`config.mk`:
```
export PLATFORM = asap7
export DESIGN_NAME = qspi_stream_arbiter
export DESIGN_NICKNAME = d
export VERILOG_FILES = /design/src/rtl/qspi_stream_arbiter.sv
export SDC_FILE = /design/constraint.sdc
export NUM_CORES = 1
export LEC_CHECK = 0
export BUFFER_PORTS_ARGS = -buffer_cell BUFx4_ASAP7_75t_R
export CORE_MARGIN = 3
export CORE_UTILIZATION = 55
export CORNER = BC
export CTS_CLUSTER_SIZE = 40
export DETAILED_ROUTE_END_ITERATION = 12
export MAX_ROUTING_LAYER = M5
export PLACE_DENSITY_LB_ADDON = 0.05
export SLEW_MARGIN = 25
export SYNTH_ARGS = -nofsm -noshare
export SYNTH_HDL_FRONTEND = slang
export SYNTH_SLANG_ARGS = --single-unit
```
`constraint.sdc`:
```
# times in ps, capacitances in fF
create_clock -name clk -period 293 [get_ports clk]
set_clock_uncertainty 10 [all_clocks]
set_input_delay 29.3 -clock clk [delete_from_list [all_inputs] [get_ports clk]]
set_output_delay 29.3 -clock clk [all_outputs]
set_load 5 [all_outputs]
```
`src/rtl/qspi_stream_arbiter.sv`:
```
// Two-requester arbiter for a shared QSPI continuous-read controller.
// Optional stats ports: define QSPI_ARB_STATS_EN.
module qspi_stream_arbiter #(
  parameter int ADDR_BITS = 24
) (
  input  logic                 clk,
  input  logic                 rst,
  input  logic                 req0_start,
  input  logic [ADDR_BITS-2:0] req0_addr,
  input  logic                 req0_next,
  input  logic                 req0_stop,
  output logic                 req0_ready,
  input  logic                 req1_start,
  input  logic [ADDR_BITS-2:0] req1_addr,
  input  logic                 req1_next,
  input  logic                 req1_stop,
  output logic                 req1_ready,
  output logic [15:0]          rd_data,
  output logic                 spi_start_read,
  output logic                 spi_continue_read,
  output logic                 spi_stop_read,
  output logic [ADDR_BITS-1:0] spi_addr,
  input  logic                 spi_busy,
  input  logic [15:0]          spi_data
`ifdef QSPI_ARB_STATS_EN
  ,
  output logic [15:0]          preempt_count,
  output logic                 req1_starved
`endif
);

  localparam int PW = ADDR_BITS - 1;
  localparam logic [PW-1:0] P_ONE = {{(PW-1){1'b0}}, 1'b1};

  typedef enum logic [1:0] {
    S_IDLE,
    S_G0,
    S_G1,
    S_STOP
  } state_t;

  state_t        r_state;
  state_t        w_state_nxt;
  logic          r_active0;
  logic          r_active1;
  logic          r_grant;
  logic          r_started;
  logic [PW-1:0] r_ptr0;
  logic [PW-1:0] r_ptr1;
  logic          r_start;
  logic          r_cont;
  logic          r_stop;

  logic w_start;
  logic w_cont;
  logic w_stop;
  logic w_strobe;
  logic w_ready0;
  logic w_ready1;
  logic w_grant_nxt;
  logic w_inc0;
  logic w_inc1;
  logic w_preempt;

  assign w_strobe = r_start | r_cont | r_stop;
  assign w_ready0 = (r_state == S_G0) && r_started
                    && !spi_busy && !w_strobe;
  assign w_ready1 = (r_state == S_G1) && r_started
                    && !spi_busy && !w_strobe;

  always_comb begin
    w_state_nxt = r_state;
    w_start     = 1'b0;
    w_cont      = 1'b0;
    w_stop      = 1'b0;
    w_grant_nxt = r_grant;
    w_inc0      = 1'b0;
    w_inc1      = 1'b0;
    w_preempt   = 1'b0;
    unique case (r_state)
      S_IDLE: begin
        // hold off one cycle after a stop strobe
        if (!r_stop) begin
          if (r_active0 || req0_start) begin
            w_start     = 1'b1;
            w_grant_nxt = 1'b0;
            w_state_nxt = S_G0;
          end else if (r_active1 || req1_start) begin
            w_start     = 1'b1;
            w_grant_nxt = 1'b1;
            w_state_nxt = S_G1;
          end
        end
      end
      S_G0: begin
        if (req0_stop || req0_start || !r_active0) begin
          w_state_nxt = S_STOP;
        end else if (req0_next && w_ready0) begin
          w_cont = 1'b1;
          w_inc0 = 1'b1;
        end
      end
      S_G1: begin
        if (req1_stop || req1_start || !r_active1) begin
          w_state_nxt = S_STOP;
        end else if (r_active0 || req0_start) begin
          // a halfword consumed on the preempting cycle still counts
          w_state_nxt = S_STOP;
          w_preempt   = 1'b1;
          w_inc1      = req1_next && w_ready1;
        end else if (req1_next && w_ready1) begin
          w_cont = 1'b1;
          w_inc1 = 1'b1;
        end
      end
      S_STOP: begin
        if (!spi_busy) begin
          w_stop      = 1'b1;
          w_state_nxt = S_IDLE;
        end
      end
      default: w_state_nxt = S_IDLE;
    endcase
  end

  always_ff @(posedge clk) begin
    if (rst) r_state <= S_IDLE;
    else     r_state <= w_state_nxt;
  end

  always_ff @(posedge clk) begin
    if (rst) begin
      r_active0 <= 1'b0;
      r_active1 <= 1'b0;
      r_ptr0    <= '0;
      r_ptr1    <= '0;
      r_grant   <= 1'b0;
      r_started <= 1'b0;
      r_start   <= 1'b0;
      r_cont    <= 1'b0;
      r_stop    <= 1'b0;
    end else begin
      r_start <= w_start;
      r_cont  <= w_cont;
      r_stop  <= w_stop;
      r_grant <= w_grant_nxt;
      if (w_start)     r_started <= 1'b1;
      else if (w_stop) r_started <= 1'b0;
      if (req0_start) begin
        r_active0 <= 1'b1;
        r_ptr0    <= req0_addr;
      end else begin
        if (req0_stop) r_active0 <= 1'b0;
        if (w_inc0)    r_ptr0    <= r_ptr0 + P_ONE;
      end
      if (req1_start) begin
        r_active1 <= 1'b1;
        r_ptr1    <= req1_addr;
      end else begin
        if (req1_stop) r_active1 <= 1'b0;
        if (w_inc1)    r_ptr1    <= r_ptr1 + P_ONE;
      end
    end
  end

  assign req0_ready        = w_ready0;
  assign req1_ready        = w_ready1;
  assign rd_data           = spi_data;
  assign spi_start_read    = r_start;
  assign spi_continue_read = r_cont;
  assign spi_stop_read     = r_stop;
  assign spi_addr          = {(r_grant ? r_ptr1 : r_ptr0), 1'b0};

`ifdef QSPI_ARB_STATS_EN
  logic [15:0] r_preempt_cnt;
  logic [15:0] r_starve_cnt;

  always_ff @(posedge clk) begin
    if (rst) begin
      r_preempt_cnt <= '0;
      r_starve_cnt  <= '0;
    end else begin
      if (w_preempt && r_preempt_cnt != 16'hFFFF)
        r_preempt_cnt <= r_preempt_cnt + 16'd1;
      if (r_state == S_G1 || !r_active1)
        r_starve_cnt <= '0;
      else if (r_starve_cnt != 16'hFFFF)
        r_starve_cnt <= r_starve_cnt + 16'd1;
    end
  end

  assign preempt_count = r_preempt_cnt;
  assign req1_starved  = (r_starve_cnt == 16'hFFFF);
`endif

endmodule

```
==> metrics.log <==
INFO  metric critPathBufInv = 2
INFO  metric clock.fmax = approximately 3.6 GHz
INFO  metric critical_path.max_fanout = 15
INFO  metric static-leakage-power = roughly 42 nW
INFO  metric period_utilization = 94.3%
INFO  metric chipWidth = roughly 16 µm
INFO  metric gr-total-overflow = 0
INFO  metric synth_compound_gate_area_share = between 20% and 30%
INFO  metric dp.cells = 630
INFO  metric average_size_of_a_mapped_cell = around 0.12 µm²
INFO  metric synthToLayoutAreaGrowth = 17.6%
INFO  metric remaining_drc_errors = 0
INFO  metric final-setup-viol-count = 0
INFO  metric tightest_slew = 97.8 ps
INFO  metric yosys.area_share.simple = 32.1%
INFO  metric groute.usage.overall = 9.42%
INFO  metric fp-row-count = 37
INFO  metric firstDrtPassIters = 4
INFO  metric worstSetupEndpointType = output pin
INFO  metric worst-r2r-setup-slack = between 30 and 40 ps
INFO  metric crit_cells = 4
INFO  metric regToRegStartpoint = spi_stop_read
INFO  metric maximum_level_of_the_cts_h_tree = 2
INFO  metric cts_tree = done
INFO  metric clk_transition_reported_paths = roughly 36 ps
INFO  metric slowest_stage = AND5x1
INFO  metric worst_r2r_endpoint = r_ptr1[21]
INFO  metric totalWireLength = roughly 1.7 mm
INFO  metric synth-adder-area-share = 0%
INFO  metric grt_setup_unrepaired = no
INFO  metric async_reset_ff_share = 0%
INFO  metric timing.final.hold_violations = 0
INFO  metric timing.hold.worst.start = req1_addr[3]
INFO  metric vdd_drop_max = 4120 µV
INFO  metric critical-path-max-stage-delay = 66 ps
INFO  metric port_buf_inserts = 82
INFO  metric maxCapViolCount = 0
INFO  metric first_pass_grt_wire_length = 2.52 mm
INFO  metric synth_seq_cells = between 50 and 60
INFO  metric worst-endpoint-arrival = 237 ps
INFO  metric instances_no_fill = 670
INFO  metric synth.lib_cells_used.distinct = 41
INFO  metric max_slew_margin = a little over two thirds
INFO  metric clockBufferDepth = 2
INFO  metric cts_num_sinks = between 50 and 60
INFO  metric grt_max_degree = 34
INFO  metric first_global_vias = around 4700
INFO  metric synth.net_count = roughly 600
INFO  metric min_delay_worst_endpoint = r_ptr1[3]
INFO  metric regArea = ~16 µm²
INFO  metric die_area = approximately 270 µm²
INFO  metric worstSetupPathType = reg -> out
INFO  metric sequential_cell_area_fraction_in_the_yosys_report = about a quarter
INFO  metric netlist_area = roughly 60 µm²
INFO  metric whs_path_depth = 3
INFO  metric final_tns_setup = 0 ps
INFO  metric power_density = between 10000 and 15000 mW/mm²
INFO  metric max_slew_vio_count = 0
INFO  metric crit_path_start_kind = flop
INFO  metric multi_input_comb_area = about 38 µm²
INFO  metric wl_m4 = roughly 250 µm
INFO  metric wl_m2 = between 500 and 600 µm
INFO  metric effective_utilization_at_floorplan = between 50 and 60%
INFO  metric critical-path-top-delay-family = simple AND/OR/NAND/NOR gates
INFO  metric postCtsSetupBuffers = 0
INFO  metric m3WireLength = around 740 µm
INFO  metric number_of_antenna_cells_inserted = 0
INFO  metric gp_congestion = 0.666
INFO  metric outcome = completed
INFO  metric drive_above_1_share = 43.5%
INFO  metric yosys_warnings = 1
INFO  metric via_count = between 5000 and 6000
INFO  metric numCtsBuffers = 5
INFO  metric detail-route-antenna-nets = 0
INFO  metric drt-wirelength-per-cell = between 2 and 3 µm
INFO  metric timing.reg2reg.worst_path_depth = 5
INFO  metric fp.dieH = roughly 16 µm
INFO  metric worst_path_cell_chain = AND5x1 -> BUFx3 -> AND3x1 -> BUFx4
INFO  metric period_minus_slack = between 200 and 300 ps
INFO  metric latest_clock_arrival_within_the_worst_skew_pair = around 46 ps
INFO  metric cts-root-buf = BUFx2
INFO  metric synth_ff_type = DFFHQNx1
INFO  metric critical_path_required = 254 ps
INFO  metric detailedRoute.firstIterationViolations = 120
INFO  metric layout.nets = about 670
INFO  metric synth_comb_area_leader = simple AND/OR/NAND/NOR gates
INFO  metric synthXorXnorAreaFrac = under 10%
INFO  metric ioPinCount = 116
INFO  metric hold_path_class = in -> reg
INFO  metric fillerInstances = ~600
INFO  metric place_hpwl = 1.30 mm
INFO  metric syn_inst = just over 500
INFO  metric viasPerCell = 7.76
INFO  metric core_area = 104 µm²
timing repair:
action                                 in CTS  in global routing
endpoints found under the hold margin      23                  8
hold buffers                               24                  8
gates resized for setup                     0                  0
cells in the final DEF (no fill, tap or decap), drive strengths merged:
master	netlist	layout
OR4	25	25
AO31	2	2
AO22	4	4
OA31	6	6
AND5	6	6
OR3	31	31
NAND2	45	45
BUF	50	132
AND2	16	16
AO32	8	8
NOR2	24	24
DFFHQN	55	55
AOI22	2	2
AO221	8	8
AO21	18	18
AOI221	2	2
XOR2	3	3
AOI21	8	8
AND3	17	17
AND4	9	9
OA211	17	17
TIELO	1	1
OAI21	5	5
XNOR2	5	5
OR5	12	12
NOR3	5	5
INV	52	52
OA221	1	1
OR2	14	14
AOI211	7	7
OA22	1	1
OA21	55	55
cells in the mapped netlist (all sizes together), types with 6 or more instances:
cell	count	area, µm²
BUF	50	3.83
OA21	55	5.61
NOR2	24	2.10
AOI211	7	1.22
AND3	17	1.49
AND4	9	0.919
AND2	16	1.40
NAND2	45	3.94
AO21	18	1.57
INV	52	2.29
AOI21	8	0.933
OA31	6	1.31
OR5	12	1.40
OA211	17	1.98
DFFHQN	55	16.0
OR2	14	1.25
AO221	8	1.18
OR4	25	2.60
AND5	6	0.700
AO32	8	0.933
OR3	31	2.76
worst min-delay path: stages:
cell    delay (ps)
BUFx2           10
BUFx4           17
AO22x1          15
final cells by class:
cell class	count	area share (%)
Multi-Input combinational cell	356	53.7
Sequential cell	55	22.6
Timing Repair Buffer	124	16.4
Inverter	52	3.23
Tap cell	74	3.04
Clock buffer	8	0.946
Tie cell	1	0.0617
power breakdown:
| group | switching [mW] | internal (mW) | total [mW] |
|---|---|---|---|
| registers | 0.0301 | 0.305 | 0.335 |
| logic | 0.148 | 0.156 | 0.305 |
| clock network | 0.0925 | 0.0441 | 0.137 |
| total | 0.271 | 0.505 | 0.777 |
state kept, by name, indices dropped and copies added, names as in the netlist:
register	flops
r_started	1
r_active1	1
spi_start_read	1
r_ptr0	23
r_grant	1
spi_stop_read	1
r_active0	1
spi_continue_read	1
r_state	2
r_ptr1	23
routing by layer:
| metal | part of all wire, % | vias to the layer above | track usage (%) |
|---|---|---|---|
| M7 | 0 | - | - |
| M6 | 0 | 0 | - |
| M5 | 6.2 | 0 | 2.93 |
| M4 | 15 | 87 | 3.84 |
| M3 | 44 | 372 | 13.4 |
| M2 | 34 | 2749 | 15.3 |
| M1 | - | 1994 | - |
worst max path at each step:
stage                 end     startpoint  slack, ps
6_report       req0_ready  spi_stop_read         17
2_1_floorplan  r_ptr0[12]  spi_stop_read         60
3_3_place_gp   r_ptr1[11]  spi_stop_read         47
5_1_grt        req0_ready  spi_stop_read         10
4_1_cts        req0_ready  spi_stop_read         17
3_5_place_dp   r_ptr1[11]  spi_stop_read         44
metrics by stage:
step | area, µm² | total power, mW | worst slack (ps) | hold WS, ps | util, %
3_5_place_dp | 67.9 | 0.640 | 44.0 | 35.7 | 65.2
5_1_grt | 70.9 | 0.799 | 9.67 | 0.219 | 68.1
2_1_floorplan | 60.3 | 0.564 | 59.6 | 21.2 | -
6_report | 70.9 | 0.777 | 16.6 | 2.21 | 68.1
4_1_cts | 70.3 | 0.777 | 16.7 | 0.0639 | 67.5
3_3_place_gp | 67.9 | 0.639 | 47.5 | 34.9 | 65.2
cells by family (layout without fill, tap and decap cells):
kind of cell	count (synthesis)	in the layout
AOI/OAI and AO/OA	144	144
xor gates and xnor gates	8	8
buffers and inverters	102	184
DFF	55	55
other	1	1
and+or+nand+nor	204	204
Note: power is estimated with default switching activity, not from simulation.
